**config.mk**
```make
export PLATFORM = asap7
export DESIGN_NAME = serial_wide_adder_flat
export DESIGN_NICKNAME = d
export VERILOG_FILES = /design/src/rtl/serial_wide_adder_pkg.sv /design/src/rtl/serial_wide_adder_if.sv /design/src/rtl/serial_wide_adder_chunk.sv /design/src/rtl/serial_wide_adder.sv /design/src/flat_wrapper.sv
export SDC_FILE = /design/constraint.sdc
export NUM_CORES = 1
export LEC_CHECK = 0
export BUFFER_PORTS_ARGS = -buffer_cell BUFx4_ASAP7_75t_R
export CAP_MARGIN = 5
export CORE_MARGIN = 1.2
export CORE_UTILIZATION = 28
export CORNER = TC
export DETAILED_ROUTE_END_ITERATION = 10
export MAX_ROUTING_LAYER = M5
export PLACE_DENSITY = 0.59
export SLEW_MARGIN = 20
export SYNTH_ARGS = -nofsm -noshare
export SYNTH_HDL_FRONTEND = slang
export SYNTH_SLANG_ARGS = --single-unit
```
**constraint.sdc**
```tcl
# times in ps, capacitances in fF
create_clock -name clk -period 455 [get_ports clk]
set_clock_uncertainty 10 [all_clocks]
set_input_delay 22.75 -clock clk [delete_from_list [all_inputs] [get_ports clk]]
set_output_delay 22.75 -clock clk [all_outputs]
set_load 0.5 [all_outputs]
```
**src/rtl/serial_wide_adder_pkg.sv**
```systemverilog
// Shared types and sizing helpers for the chunk-serial wide adder/subtractor.
package serial_add_pkg;

  typedef enum logic [1:0] {
    IDLE = 2'd0,
    BUSY = 2'd1,
    DONE = 2'd2
  } state_t;

  function automatic int chunks(input int n, input int w);
    return n / w;
  endfunction

  // The chunk index never collapses to zero bits, even for a single chunk.
  function automatic int idx_width(input int c);
    return (c > 1) ? $clog2(c) : 1;
  endfunction

  localparam int DEF_N     = 128;
  localparam int DEF_W     = 32;
  localparam int DEF_IDX_W = idx_width(chunks(DEF_N, DEF_W));

endpackage

```
**src/rtl/serial_wide_adder_if.sv**
```systemverilog
// Operand/result bundle for serial_wide_adder; ovf exists only with SERIAL_ADD_OVF_EN.
// valid/ready: a transfer happens on a rising edge where valid and ready are both 1;
// a producer holds valid and its data stable until that edge.
interface serial_wide_adder_if #(
  parameter int N = 128
) ();
  logic         in_valid;
  logic         in_ready;
  logic [N-1:0] a;
  logic [N-1:0] b;
  logic         sub;
  logic         cin;
  logic         out_valid;
  logic         out_ready;
  logic [N-1:0] sum;
  logic         cout;
`ifdef SERIAL_ADD_OVF_EN
  logic         ovf;
`endif

  modport master (
    output in_valid, a, b, sub, cin, out_ready,
`ifdef SERIAL_ADD_OVF_EN
    input  ovf,
`endif
    input  in_ready, out_valid, sum, cout
  );

  modport slave (
    input  in_valid, a, b, sub, cin, out_ready,
`ifdef SERIAL_ADD_OVF_EN
    output ovf,
`endif
    output in_ready, out_valid, sum, cout
  );
endinterface

```
**src/rtl/serial_wide_adder_chunk.sv**
```systemverilog
// Combinational W-bit adder whose carries come from a log-depth Kogge-Stone prefix tree.
module chunk_prefix_adder #(
  parameter int W = 32
) (
  input  logic [W-1:0] x,
  input  logic [W-1:0] y,
  input  logic         ci,
  output logic [W-1:0] s,
  output logic         co,
  output logic         c_msb_in
);

  logic [W-1:0] p0;
  logic [W-1:0] gg;
  logic [W-1:0] pp;
  logic [W-1:0] gn;
  logic [W-1:0] pn;
  logic [W-1:0] carries;

  // After the tree, gg[i]/pp[i] are the group terms of bits [i:0]; ci folds in last.
  always_comb begin
    p0 = x ^ y;
    gg = x & y;
    pp = p0;
    gn = '0;
    pn = '0;
    for (int d = 1; d < W; d = d * 2) begin
      gn = gg;
      pn = pp;
      for (int i = d; i < W; i++) begin
        gn[i] = gg[i] | (pp[i] & gg[i-d]);
        pn[i] = pp[i] & pp[i-d];
      end
      gg = gn;
      pp = pn;
    end
    carries    = '0;
    carries[0] = ci;
    for (int i = 1; i < W; i++) begin
      carries[i] = gg[i-1] | (pp[i-1] & ci);
    end
    co       = gg[W-1] | (pp[W-1] & ci);
    c_msb_in = carries[W-1];
    s        = p0 ^ carries;
  end

endmodule

```
**src/rtl/serial_wide_adder.sv**
```systemverilog
// N-bit add/subtract processed one W-bit chunk per cycle with a registered chunk carry.
// Define SERIAL_ADD_OVF_EN to add the registered signed-overflow output ovf.
module serial_wide_adder
  import serial_add_pkg::*;
#(
  parameter int N = 128,
  parameter int W = 32
) (
  input  logic               clk,
  input  logic               rst_n,
  serial_wide_adder_if.slave bus,
  output state_t             state
);

  localparam int C     = chunks(N, W);
  localparam int IDX_W = idx_width(C);
  localparam logic [IDX_W-1:0] LAST = IDX_W'(C - 1);

  generate
    if (W < 1 || (N % W) != 0) begin : g_bad_width
      $error("serial_wide_adder: N must be a positive multiple of W");
    end
  endgenerate

  logic [N-1:0]     a_q;
  logic [N-1:0]     bx_q;
  logic [N-1:0]     sum_q;
  logic             carry_q;
  logic [IDX_W-1:0] idx;
  logic [W-1:0]     x;
  logic [W-1:0]     y;
  logic [W-1:0]     s;
  logic             co;
  logic             c_msb_in;

  assign x = a_q[int'(idx)*W +: W];
  assign y = bx_q[int'(idx)*W +: W];

  chunk_prefix_adder #(.W(W)) u_chunk (
    .x        (x),
    .y        (y),
    .ci       (carry_q),
    .s        (s),
    .co       (co),
    .c_msb_in (c_msb_in)
  );

  // Subtraction is a + ~b + 1; a borrow-in removes that +1, hence carry = cin ^ sub.
  always_ff @(posedge clk or negedge rst_n) begin
    if (!rst_n) begin
      state   <= IDLE;
      a_q     <= '0;
      bx_q    <= '0;
      sum_q   <= '0;
      carry_q <= 1'b0;
      idx     <= '0;
    end else begin
      case (state)
        IDLE: begin
          if (bus.in_valid) begin
            a_q     <= bus.a;
            bx_q    <= bus.b ^ {N{bus.sub}};
            carry_q <= bus.cin ^ bus.sub;
            idx     <= '0;
            state   <= BUSY;
          end
        end
        BUSY: begin
          sum_q[int'(idx)*W +: W] <= s;
          carry_q                 <= co;
          idx                     <= idx + 1'b1;
          if (idx == LAST) state <= DONE;
        end
        DONE: begin
          if (bus.out_ready) state <= IDLE;
        end
        default: state <= IDLE;
      endcase
    end
  end

`ifdef SERIAL_ADD_OVF_EN
  logic ovf_q;

  always_ff @(posedge clk or negedge rst_n) begin
    if (!rst_n) begin
      ovf_q <= 1'b0;
    end else if (state == BUSY && idx == LAST) begin
      ovf_q <= c_msb_in ^ co;
    end
  end

  assign bus.ovf = ovf_q;
`else
  logic unused_msb;
  assign unused_msb = c_msb_in;
`endif

  assign bus.in_ready  = (state == IDLE);
  assign bus.out_valid = (state == DONE);
  assign bus.sum       = sum_q;
  assign bus.cout      = carry_q;

endmodule

```
**src/flat_wrapper.sv**
```systemverilog
// flat-port wrapper written by rule: the top's interface ports become plain ports
module serial_wide_adder_flat import serial_add_pkg::*;
#(
  parameter int N = 128,
  parameter int W = 32
)
  (clk, rst_n, state, bus_in_valid, bus_a, bus_b, bus_sub, bus_cin, bus_out_ready, bus_in_ready, bus_out_valid, bus_sum, bus_cout);
  serial_wide_adder_if #(.N(N)) bus_i ();
  input  logic clk;
  input  logic rst_n;
  output state_t state;
  input wire logic [$bits(bus_i.in_valid)-1:0] bus_in_valid;
  input wire logic [$bits(bus_i.a)-1:0] bus_a;
  input wire logic [$bits(bus_i.b)-1:0] bus_b;
  input wire logic [$bits(bus_i.sub)-1:0] bus_sub;
  input wire logic [$bits(bus_i.cin)-1:0] bus_cin;
  input wire logic [$bits(bus_i.out_ready)-1:0] bus_out_ready;
  output wire logic [$bits(bus_i.in_ready)-1:0] bus_in_ready;
  output wire logic [$bits(bus_i.out_valid)-1:0] bus_out_valid;
  output wire logic [$bits(bus_i.sum)-1:0] bus_sum;
  output wire logic [$bits(bus_i.cout)-1:0] bus_cout;
  assign bus_i.in_valid = bus_in_valid;
  assign bus_i.a = bus_a;
  assign bus_i.b = bus_b;
  assign bus_i.sub = bus_sub;
  assign bus_i.cin = bus_cin;
  assign bus_i.out_ready = bus_out_ready;
  assign bus_in_ready = bus_i.in_ready;
  assign bus_out_valid = bus_i.out_valid;
  assign bus_sum = bus_i.sum;
  assign bus_cout = bus_i.cout;
  serial_wide_adder #(.N(N), .W(W)) u_core (.clk(clk), .rst_n(rst_n), .bus(bus_i), .state(state));
endmodule
```
## Yosys cells after proc, flatten, opt, wreduce, memory -nomap -nowiden

Index checks and enable logic that the tools add are counted.

| word-level totals | value |
|---|---|
| bits of input ports | 262 |
| flip-flop bits (word level) | 389 |
| word-level logic and storage cells | 488 |

| cells by class | value |
|---|---|
| add/subtract/negate cells | 2 |
| bitwise operators | 456 |
| equality and inequality tests | 6 |
| shift-type cells | 4 |
| multiplexer cells | 9 |
| reduce and logical (&&, ||, !) cells | 5 |

Operators by type and width:

| kind | number |
|---|---|
| 1-bit bitwise AND | 290 |
| 128-bit by 8-bit variable part select with 32-bit output | 2 |
| 1-bit bitwise OR | 161 |
| 128-bit bitwise mux | 1 |
| 32-bit by 33-bit variable shift with 128-bit output (first input constant) | 1 |
| 32-bit by 33-bit variable part select with 128-bit output | 1 |
| 128-bit bitwise XOR | 1 |
| 32-bit bitwise XOR | 2 |
| 7-bit negator with 33-bit output | 1 |
| 32-bit bitwise AND | 1 |
| 2-bit two-way mux | 4 |
| 2-bit case mux with 3 select lines | 1 |
| 2-bit equality test (second input constant) | 2 |
| 2-bit inequality test (second input constant) | 2 |
| 2-bit case mux with 2 select lines | 1 |
| 2-bit AND reduction | 2 |
| 3-bit AND reduction | 1 |
| 2-bit by 1-bit adder with 2-bit output (second input constant) | 1 |
| 2-bit by 1-bit equality test with 1-bit output (second input constant) | 1 |
| 2-bit zero test | 1 |
| 2-bit by 1-bit inequality test with 1-bit output (second input constant) | 1 |
| 1-bit case mux with 2 select lines | 1 |
| 2-bit nonzero test | 1 |
| 1-bit two-way mux | 1 |
| 1-bit bitwise XOR | 1 |

## Depth between registers and ports, before layout

Gate-level depths: netlist (run 1).

| depth | value |
|---|---|
| word-level depth | 15 |
| depth in mapped cells | 16 |
| depth with buffers taken out | 12 |

## Hierarchy

From an unflattened synthesis (run 1), not the netlist that was laid out.

| second synthesis, totals | value |
|---|---|
| cells, all modules | 2350 |
| area, all modules | 334.728 µm² |

By module, submodules not included:

| module | cells an instance | times used | sequential area each (µm²) | area an instance (µm²) |
|---|---|---|---|---|
| serial_wide_adder | 2033 | 1 | 147.462 | 297.680 |
| chunk_prefix_adder | 317 | 1 | 0.000 | 37.048 |

## Worst setup path after synthesis (run 1)

OpenSTA, ideal clock, no wires.

| timing path | value |
|---|---|
| kind | flip-flop to flip-flop |
| start point | register u_core.idx[0] |
| end point | register u_core.sum_q[119], in the netlist u_core.bus.sum[119] |
| clock period less this slack | 497.5 ps |
| slack | -42.5 ps |
| arrival time | 462.2 ps |
| cell stages (with the launch flop) | 16 |
| cell sequence | DFFASRHQNx1 BUFx6f INVx3 BUFx4f BUFx3 AOI21x1 AO21x2 FAx1 INVx1 MAJx2 AO21x1 AO221x2 AO221x2 AO221x1 XNOR2x2 AOI21x1 |

| between the ends | value |
|---|---|
| cells in the longest elaborated chain, start to end | 15 |
| elaborated cells on any way between the ends | 443 |
| those cells by class | 1 x add/sub; 4 x shift; 1 x mux; 437 x bitwise |

RTL lines:

| element | RTL line | text |
|---|---|---|
| start: declaration | serial_wide_adder.sv:29 | `logic [IDX_W-1:0] idx;` |
| start signal: assignment | serial_wide_adder.sv:71 | `idx <= idx + 1'b1;` |
| 128-bit by 8-bit variable part select with 32-bit output, on equally long branches | serial_wide_adder.sv:36, serial_wide_adder.sv:37 |  |
| 32-bit bitwise XOR / 32-bit bitwise AND (equally long branches) | serial_wide_adder_chunk.sv:22, serial_wide_adder_chunk.sv:23 |  |
| 1-bit bitwise AND, on equally long branches | serial_wide_adder_chunk.sv:31, serial_wide_adder_chunk.sv:32 |  |
| 1-bit bitwise OR / 1-bit bitwise AND (equally long branches) | serial_wide_adder_chunk.sv:31 | `gn[i] = gg[i] \| (pp[i] & gg[i-d]);` |
| 1-bit bitwise AND / 1-bit bitwise OR (equally long branches) | serial_wide_adder_chunk.sv:31 |  |
| 1-bit bitwise OR / 1-bit bitwise AND (equally long branches) | serial_wide_adder_chunk.sv:31 |  |
| 1-bit bitwise AND / 1-bit bitwise OR (equally long branches) | serial_wide_adder_chunk.sv:31 |  |
| 1-bit bitwise OR / 1-bit bitwise AND (equally long branches) | serial_wide_adder_chunk.sv:31 |  |
| 1-bit bitwise AND / 1-bit bitwise OR (equally long branches) | serial_wide_adder_chunk.sv:31 |  |
| 1-bit bitwise OR / 1-bit bitwise AND (equally long branches) | serial_wide_adder_chunk.sv:31 |  |
| 1-bit bitwise OR | serial_wide_adder_chunk.sv:31 |  |
| 1-bit bitwise OR | serial_wide_adder_chunk.sv:40 | `carries[i] = gg[i-1] \| (pp[i-1] & ci);` |
| 32-bit bitwise XOR | serial_wide_adder_chunk.sv:44 | `s = p0 ^ carries;` |
| 32-bit by 33-bit variable part select with 128-bit output | serial_wide_adder.sv:69 | `sum_q[int'(idx)*W +: W] <= s;` |
| 128-bit bitwise mux * | serial_wide_adder.sv:69 |  |
| end signal: indexed assignment | serial_wide_adder.sv:69 |  |
| end: declaration | serial_wide_adder.sv:27 | `logic [N-1:0] sum_q;` |

Every way passes the cells marked *; elsewhere a longest branch is shown, timed or not.
A chain may end at the register's enable or synchronous reset.

## Worst setup path after layout (run 1)

| timing path | value |
|---|---|
| start point | register u_core.idx[0] |
| end point | register u_core.sum_q[121], in the netlist u_core.bus.sum[121] |

Same word-level chain as after synthesis.

==> metrics.yaml, run 1 <==
outcome:
  outcome: "complete, but fails checks"
  failed_checks: "negative setup slack"
clock_network:
  cts_buffers: 24
  cts_tree: "done"
  path_clk_slew_ps: 21
  cts.sinks: 389
  clkLatencyLatePin_ps: 105
  clk_path_buf_depth: 3
  clock-root-buffer: "BUFx8"
  ctsHtreeMaxLevel: 1
critical_path:
  crit_path_start_kind: "register"
  cp_cell_sequence: "BUFx3, BUFx12f, BUFx6f, OA211x2, AO21x2, FAx1, INVx1, MAJx2, AO21x1, AO221x2, AO21x1, AO221x1, XOR2x2, OA21x2"
  worstSetupStartpoint: "u_core.idx[0]$_DFFE_PN0P_"
  cp_max_fo: 8
  cp_slowest_cell: "DFFASRHQNx1"
  r2r-start: "u_core.idx[0]$_DFFE_PN0P_"
  cp_top_family: "compound AO/OA/AOI/OAI gates"
  crit_buf_inv: 4
  arrival_ps: 573
  cp_common_cell: "AO21x1"
  max_stage_delay_ps: 66
  crit_required_ps: 523
  worstSetupEndpointType: "register"
  crit_type: "reg -> reg"
detailed_routing:
  drt_iter0_markers: 558
  wl_per_cell_um: 2.44
  drt_first_pass_iters: 6
  drt-vias-per-instance: 6.46
  ant_nets: 0
  wirelength_mm: 10.9
  num_vias: 28931
  drc: 0
die:
  die-area_um2: 1390
  io_pins: 395
  die_x_um: 37.3
  start_util_pct: 28.3
  die_h_um: 37.3
  rows: 128
  coreArea_um2: 1200
global_route:
  grt_pass1_vias: 25103
  overflow: 0
  grt_pass1_wl_mm: 15.4
  grt_start_max_net_pins: 92
  grt_usage_pct: 11.6
cells_and_area:
  multi_input_area_um2: 171
  seq_area_um2: 147
  final_cell_mix: "BUFx2, BUFx4, DFFASRHQNx1, TIEHIx1, NAND2x1"
  diodes: 0
  postLayoutCoreUtil_pct: 41.6
  final_common_cell: "BUFx2"
  drive_above_1_share_pct: 57.4
  area_growth_pct: 46.9
  nets: 4403
  fill_cells: 5804
logic_synthesis:
  syn_avg_cell_area_um2: 0.146
  synthArstFlopShare_pct: 100
  synthCells: 2334
  ys_ff_latch: 389
  synth_cell_types: 44
  synth_warnings: 1
  ys.flop_type: "DFFASRHQNx1"
  ys_seq_area_share_pct: 43.4
  syn_area_um2: 340
  synth_top_area_cell: "DFFASRHQNx1"
  synth.area.top_cells: "DFFASRHQNx1, NAND2x1, OA21x2"
  synth_top_area_share_pct: 43.4
min_path:
  hold_start: "bus_a[80]"
  hold_path.class: "in -> reg"
placed_design:
  gp_congestion: 0.619
  dp_hpwl_mm: 7.86
  port_buffers: 394
sta:
  relSlewSlack_pct: 2.31
  rsz0062_at_grt: "true"
  drv_slew: 0
  tns_ps: -3530
  fmax_mhz: 1980
  worst_slack_ps: -50.1
  period_share_pct: 111
  tightest_slew_ps: 313
  final.min_clock_period_ps: 505
  finalSetupViolCount: 98
  final_hold_viol_count: 0
run:
  max_cap_viol_count: 0
-- timing repair --
item | 4_1_cts | 5_1_grt
hold buffers | 717 | 177
gates cloned | 7 | 2
endpoints found under the hold margin | 394 | 118
setup endpoints to repair | 101 | 112
pin swaps | 53 | 63
setup buffers | 17 | 13
-- sequential cells by signal, indices dropped and copies added (netlist names) --
name,flops
u_core.state,2
u_core.a_q,128
u_core.bx_q,128
u_core.bus.sum,128
u_core.idx,2
u_core.bus.cout,1
-- worst min-delay path, stage by stage --
cell	delay [ps]
BUFx2	15
BUFx2	18
BUFx4	24
BUFx2	18
AO21x1	19
BUFx2	17
-- cells by family after synthesis --
family / count (synthesis) / share of synthesized area, %
flops: 389 / 43.4
buf+inv: 379 / 6.48
simple gates: 674 / 17.6
compound gates: 676 / 22.6
xor+xnor: 183 / 8.63
fa+ha+maj: 32 / 1.26
other cells: 1 / 0.0129
-- cell usage after synthesis, types with 2 or more instances --
library cell and instances:
OR4x1 7, AO211x2 21, AND2x2 140, BUFx3 16, AOI211x1 21, NOR2x1 103, AO22x1 3, OA21x2 223
OA22x2 19, XNOR2x2 90, AO221x1 7, AO21x1 185, AOI21x1 52, MAJx2 31, AND5x1 3, AND4x1 20
AND3x1 18, NOR3x1 4, NAND3x1 3, OR2x2 52, AO21x2 4, AOI22x1 4, OA211x2 97, AO221x2 2
DFFASRHQNx1 389, NAND2x1 315, INVx1 233, AO31x2 17, OAI21x1 14, BUFx6f 9, BUFx4f 3, XOR2x2 92
OR3x1 9, AO32x1 3, BUFx2 116
-- path summary, 6_finish.rpt --
| check | to | slack [ps] | cells after the start |
|---|---|---|---|
| min | u_core.a_q[80]$_DFFE_PN0P_ | 6 | 6 |
| min reg2reg | u_core.bx_q[31]$_DFFE_PN0P_ | 51 | 1 |
| max in group asynchronous | u_core.bx_q[116]$_DFFE_PN0P_ | 303 | 7 |
| max reg2reg | u_core.bus.sum[121]$_DFFE_PN0P_ | -50 | 14 |
| min in group asynchronous | u_core.bx_q[114]$_DFFE_PN0P_ | 7 | 6 |
| max | u_core.bus.sum[121]$_DFFE_PN0P_ | -50 | 14 |
-- metal layers --
metal	vias to the layer above	track usage [%]	routed length, um
M3	1619	17.9	5290
M5	0	1.52	277
M6	0	-	0
M1	10875	-	-
M2	16208	22.1	4400
M4	229	1.80	934
M7	-	-	0
-- per-stage QoR --
stage,instances,setup slack (ps),instance area [um2],hold slack (ps)
global placement,3503,-44.5,416,27.3
global route,4479,-63.9,500,1.05
CTS,4288,-50.0,484,-39.6
floorplan,2722,-37.4,358,-8.41
finish,4479,-50.1,500,5.94
detailed placement,3503,-47.7,416,27.7
-- final cells by class --
class                   instances  area share (%)
tie cells                     389            3.41
clock buffers                  36            1.85
repair buffers               1537            26.7
inverters                     234            2.08
multi-input cells            1565            34.3
clock inverters                 8           0.239
well taps                     321            1.87
flip-flops and latches        389            29.5
Power of run 1 is not shown: default switching activity piles up to over one toggle a cycle in this logic, so the estimate is an artifact.
==> run 2, diff against run 1 <==
--- a/config.mk
+++ b/config.mk
@@ -5,7 +5,7 @@
 export SDC_FILE = /design/constraint.sdc
 export NUM_CORES = 1
 export LEC_CHECK = 0
-export BUFFER_PORTS_ARGS = -buffer_cell BUFx4_ASAP7_75t_R
+export BUFFER_PORTS_ARGS = -buffer_cell BUFx3_ASAP7_75t_R
 export CAP_MARGIN = 5
 export CORE_MARGIN = 1.2
 export CORE_UTILIZATION = 28
==> run 2 against run 1 <==
Effect of this change: the flow still finishes with violations (negative setup slack); global-route usage is 0.14 points lower; via count is 3.4% higher; worst hold slack worse by 2.9 ps; fmax is 2.0% lower; routed wire length is 0.72% higher; first-iteration DRC count is 13% higher; utilization is 0.62 points higher; critical endpoint is now u_core.bus.sum[93]$_DFFE_PN0P_; largest cell class unchanged.
==> metrics.yaml, run 2 (same netlist as run 1, synthesis figures left out) <==
min_path:
  holdPathStages: 6  # unchanged
  hold_path.class: "in -> reg"
  hold-path-endpoint: "u_core.bx_q[76]$_DFFE_PN0P_"
  hold_start: "bus_b[76]"
cells_and_area:
  seq_area_um2: 147  # unchanged
  final_cell_mix: "BUFx2, BUFx3, DFFASRHQNx1, TIEHIx1, NAND2x1"
  fin_cells: 4662  # +4.1%
  nets: 4586  # +4.2%
  diodes: 0  # unchanged
  drive_above_1_share_pct: 59.4  # +2.0 points
  fill_cells: 5833  # +0.50%
  multi_input_area_um2: 172  # +0.23%
  final_common_cell: "BUFx2"
  area_growth_pct: 49.1
  postLayoutCoreUtil_pct: 42.2  # +0.62 points
sta:
  whs_ps: 3.08  # -2.85 ps
  relSlewSlack_pct: 18.8  # +17 points
  drv_slew: 0  # unchanged
  fmax_mhz: 1940  # -2.0%
  rsz0062_at_grt: "true"
  tightest_slew_ps: 260  # -52.9 ps
  final.min_clock_period_ps: 515  # +10.2 ps
  finalSetupViolCount: 104  # +6.1%
  worst_slack_ps: -60.2  # -10.2 ps
  period_share_pct: 113  # +2.2 points
  final_hold_viol_count: 0  # unchanged
placed_design:
  gp_congestion: 0.628  # +1.4%
  place_inst: 3495  # -0.23%
  port_buffers: 394  # unchanged
  dp_hpwl_mm: 7.71  # -1.9%
outcome:
  failed_checks: "negative setup slack"
  outcome: "complete, but fails checks"
global_route:
  grt_start_max_net_pins: 101  # +9.8%
  grt_pass1_vias: 25303  # +0.80%
  overflow: 0  # unchanged
  grt_usage_pct: 11.5  # -0.14 points
  grt_pass1_wl_mm: 15.2  # -0.88%
clock_network:
  clock-root-buffer: "BUFx8"
  clk_path_buf_depth: 3  # unchanged
  cts_buffers: 24  # unchanged
  ctsHtreeMaxLevel: 1  # unchanged
  path_clk_slew_ps: 25  # +4 ps
  clkLatencyLatePin_ps: 105  # about the same
  cts.sinks: 389  # unchanged
  cts_tree: "done"
detailed_routing:
  ant_nets: 0  # unchanged
  drt_first_pass_iters: 4  # -2
  drc: 0  # unchanged
  drt-vias-per-instance: 6.41  # -0.70%
  drt_iter0_markers: 632  # +13%
  wl_per_cell_um: 2.36  # -3.2%
  wirelength_mm: 11.0  # +0.72%
  num_vias: 29903  # +3.4%
die:
  start_util_pct: 28.3  # unchanged
  io_pins: 395  # unchanged
  die_x_um: 37.3  # unchanged
  coreArea_um2: 1200  # unchanged
  rows: 128  # unchanged
  die-area_um2: 1390  # unchanged
  die_h_um: 37.3  # unchanged
critical_path:
  r2r-start: "u_core.idx[0]$_DFFE_PN0P_"
  cp_max_fo: 7  # -1
  worstSetupEndpointType: "register"
  ff2ff_setup_slack_ps: -60  # -10 ps
  arrival_ps: 577  # +4 ps
  crit_type: "reg -> reg"
  reg2reg_depth: 16  # +2
  reg2reg_to: "u_core.bus.sum[93]$_DFFE_PN0P_"
  crit_path_start_kind: "register"
  crit_required_ps: 517  # -6 ps
run:
  max_cap_viol_count: 0  # unchanged
-- run 2: cell count changes in the layout (fill, tap and decap cells not counted), moves of 2 or more --
cell / change
BUFx10: +3
BUFx12f: -3
BUFx16f: -2
BUFx6f: +3
AO21x1: -2
BUFx2: +186
BUFx3: +387
BUFx4: -394
NAND2x1: -3
AO21x2: +2
INVx4: +3
NAND2x2: +3
-- run 2: repair_timing --
item                       in CTS  in global routing
pin swaps                      75                 65
gates cloned                    6                  3
hold buffers                  717                366
hold endpoints to repair      533                148
setup buffers                  22                 12
setup endpoints to repair      96                105
-- run 2: metal layers --
layer  vias to the layer above  global-route usage [%]  wire (um)
M7                           -                       -          0
M6                           0                       -          0
M5                           0                    1.60        295
M4                         237                    1.77        910
M3                        1705                    17.5       5330
M2                       16721                    22.1       4450
M1                       11240                       -          -
-- run 2: metrics by stage --
stage | TNS (ps) | area [um2] | setup slack (ps)
floorplan | -785 | 358 | -37.4
global placement | -3544 | 410 | -59.5
detailed placement | -3562 | 410 | -59.1
CTS | -3383 | 478 | -49.3
global route | -5528 | 507 | -70.5
finish | -4549 | 507 | -60.2
-- run 2: how the worst max path moves through the flow --
stage / start / end / slack, ps / cells after the start
floorplan: u_core.idx[0]$_DFFE_PN0P_ / u_core.bus.sum[119]$_DFFE_PN0P_ / -37 / 15
global placement: u_core.idx[0]$_DFFE_PN0P_ / u_core.bus.sum[119]$_DFFE_PN0P_ / -60 / 13
detailed placement: u_core.idx[0]$_DFFE_PN0P_ / u_core.bus.sum[125]$_DFFE_PN0P_ / -59 / 12
CTS: u_core.idx[0]$_DFFE_PN0P_ / u_core.bus.sum[58]$_DFFE_PN0P_ / -49 / 14
global route: u_core.idx[0]$_DFFE_PN0P_ / u_core.bus.sum[93]$_DFFE_PN0P_ / -70 / 16
finish: u_core.idx[0]$_DFFE_PN0P_ / u_core.bus.sum[93]$_DFFE_PN0P_ / -60 / 16
-- run 2: cell type report --
class | instances | area share, %
inverter | 234 | 2.05
sequential | 389 | 29.1
clock inverter | 13 | 0.394
clock buffer | 31 | 1.70
timing repair buffer | 1720 | 27.7
tie | 389 | 3.36
tap | 321 | 1.85
multi-input combinational | 1565 | 33.9
-- run 2: critical path: stages, from the launching register on --
cell and delay, ps:
DFFASRHQNx1 64, BUFx10 32, BUFx6f 20, NAND2x2 9, OA211x2 37, AO21x2 31, FAx1 25, INVx1 18
MAJx2 29, AO21x1 23, AO221x2 45, BUFx3 24, AOI211x1 18, BUFx3 24, NOR2x1 11, OA211x2 44
AOI21x1 16
Power of run 2 is left out for the same reason.
==> run 3, diff against run 2 <==
==> constraint.sdc (replaced) <==
# times in ps, capacitances in fF
create_clock -name clk -period 440 [get_ports clk]
set_clock_uncertainty 10 [all_clocks]
set_input_delay 22 -clock clk [delete_from_list [all_inputs] [get_ports clk]]
set_output_delay 22 -clock clk [all_outputs]
set_load 0.5 [all_outputs]
==> run 3 against run 2 <==
Effect of this change: the run still ends with negative setup slack unresolved; routed wire length is 0.18% higher; global-route usage barely moved; register-to-register slack got worse by 3 ps; fmax increased by 2.3%; via count is 0.57% higher; first-iteration DRC count fell by 20%; utilization grew 0.29 points; worst hold slack worse by 2.6 ps; critical path depth down 3.
==> metrics.yaml, run 3 (same netlist as run 1, synthesis figures left out) <==
critical_path:
  cp_common_cell: "BUFx12f"
  reg2reg_to: "u_core.bus.sum[55]$_DFFE_PN0P_"
  worstSetupStartpoint: "u_core.idx[0]$_DFFE_PN0P_"
  cp_top_family: "compound AO/OA/AOI/OAI gates"
  cp_cell_sequence: "BUFx6f, BUFx12f, BUFx12f, BUFx10, OA211x2, AO21x2, XOR2x2, AND4x1, AND2x2, AO221x2, AO221x1, XNOR2x2, AOI21x1"
  arrival_ps: 568  # -8 ps
  max_stage_delay_ps: 71  # +7 ps
  r2r-start: "u_core.idx[0]$_DFFE_PN0P_"
  cp_slowest_cell: "DFFASRHQNx1"
  crit_path_start_kind: "register"
  ff2ff_setup_slack_ps: -64  # -3 ps
  cp_max_fo: 5  # -2
  crit_buf_inv: 4  # -1
  worstSetupEndpointType: "register"
  crit_required_ps: 505  # -12 ps
  crit_type: "reg -> reg"
  reg2reg_depth: 13  # -3
detailed_routing:
  num_vias: 30074  # +0.57%
  drc: 0  # unchanged
  wl_per_cell_um: 2.35  # -0.29%
  drt_first_pass_iters: 5  # +1
  m3_length_mm: 5.25  # -1.6%
  drt-m2-wl_mm: 4.52  # +1.5%
  drt_iter0_markers: 506  # -20%
  drt-vias-per-instance: 6.42  # about the same
  wirelength_mm: 11.0  # +0.18%
  ant_nets: 0  # unchanged
  wl_m4_um: 983  # +8.0%
global_route:
  overflow: 0  # unchanged
  grt_pass1_wl_mm: 15.2  # -0.11%
  grt_start_max_net_pins: 89  # -12%
  grt_pass1_vias: 25297  # -0.024%
  grt_usage_pct: 11.4  # -0.037 points
placed_design:
  port_buffers: 394  # unchanged
  dp_hpwl_mm: 7.68  # -0.47%
  gp_congestion: 0.624  # -0.62%
cells_and_area:
  postLayoutCoreUtil_pct: 42.5  # +0.29 points
  final_cell_mix: "BUFx2, BUFx3, DFFASRHQNx1, TIEHIx1, NAND2x1"
  seq_area_um2: 147  # unchanged
  fill_cells: 5807  # -0.45%
  multi_input_area_um2: 172  # about the same
  drive_above_1_share_pct: 59.6  # +0.20 points
  nets: 4610  # +0.52%
  area_growth_pct: 50.1
  diodes: 0  # unchanged
  final_common_cell: "BUFx2"
run:
  max_cap_viol_count: 0  # unchanged
sta:
  final.min_clock_period_ps: 504  # -11.7 ps
  tightest_slew_ps: 239  # -20.6 ps
  period_share_pct: 114  # +1.2 points
  fmax_mhz: 1990  # +2.3%
  finalSetupViolCount: 105  # +0.96%
  rsz0062_at_grt: "true"
  worst_slack_ps: -63.6  # -3.35 ps
  whs_ps: 0.482  # -2.60 ps
  relSlewSlack_pct: 25.3  # +6.4 points
  final_hold_viol_count: 0  # unchanged
  drv_slew: 0  # unchanged
clock_network:
  cts.sinks: 389  # unchanged
  clk_path_buf_depth: 3  # unchanged
  cts_buffers: 24  # unchanged
  clkLatencyLatePin_ps: 102  # -3 ps
  ctsHtreeMaxLevel: 1  # unchanged
  clock-root-buffer: "BUFx8"
  path_clk_slew_ps: 20  # -4 ps
  cts_tree: "done"
die:
  coreArea_um2: 1200  # unchanged
  die_h_um: 37.3  # unchanged
  die-area_um2: 1390  # unchanged
  rows: 128  # unchanged
  die_x_um: 37.3  # unchanged
  io_pins: 395  # unchanged
  start_util_pct: 28.3  # unchanged
min_path:
  hold_start: "bus_b[125]"
  holdPathStages: 7  # +1
  hold_path.class: "in -> reg"
  hold-path-endpoint: "u_core.bx_q[125]$_DFFE_PN0P_"
outcome:
  failed_checks: "negative setup slack"
  outcome: "complete, but fails checks"
run 3: area by class of cell:
type	instances	area share (%)
Tie cell	389	3.33
Clock buffer	33	1.68
Timing Repair inverter	1	0.0171
Tap cell	321	1.83
Sequential cell	389	28.9
Clock inverter	9	0.311
Multi-Input combinational cell	1565	33.7
Timing Repair Buffer	1743	28.2
Inverter	234	2.04
run 3: through the flow:
step	worst slack, ps	cell area (um2)	TNS [ps]	std cells
2_1_floorplan	-52.4	358	-1746	2722
3_3_place_gp	-65.0	412	-4614	3514
3_5_place_dp	-69.9	412	-4995	3514
4_1_cts	-59.9	482	-4637	4316
5_1_grt	-75.3	511	-6371	4684
6_report	-63.6	511	-5116	4684
run 3: what timing repair did:
| action | in CTS | in global routing |
|---|---|---|
| hold buffers | 722 | 363 |
| hold endpoints to repair | 649 | 146 |
| setup buffers | 23 | 5 |
| gates cloned | 15 | 0 |
| endpoints found under the setup margin | 105 | 116 |
| pin swaps | 93 | 46 |
run 3: how the worst max path moves through the flow:
stage	to	slack [ps]	cells after the start
after floorplan	u_core.bus.sum[119]$_DFFE_PN0P_	-52	15
after global placement	u_core.bus.sum[55]$_DFFE_PN0P_	-65	13
after detailed placement	u_core.bus.sum[55]$_DFFE_PN0P_	-70	13
after CTS	u_core.bus.sum[31]$_DFFE_PN0P_	-60	14
after global routing	u_core.bus.sum[125]$_DFFE_PN0P_	-75	13
final	u_core.bus.sum[55]$_DFFE_PN0P_	-64	13
run 3: per-layer routing:
| layer | vias to the layer above | part of all wire, % | GRT usage [%] |
|---|---|---|---|
| M1 | 11288 | - | - |
| M3 | 1756 | 48 | 17.0 |
| M5 | 0 | 2.4 | 1.39 |
| M4 | 239 | 8.9 | 1.70 |
| M2 | 16791 | 41 | 22.8 |
| M7 | - | 0 | - |
| M6 | 0 | 0 | - |
run 3: worst register-to-register path: stages (launching register included):
cell and delay (ps):
DFFASRHQNx1 71, BUFx6f 29, BUFx12f 20, BUFx12f 26
BUFx10 26, OA211x2 32, AO21x2 31, XOR2x2 45
AND4x1 39, AND2x2 23, AO221x2 38, AO221x1 31
XNOR2x2 45, AOI21x1 15
Power of run 3 is left out for the same reason.
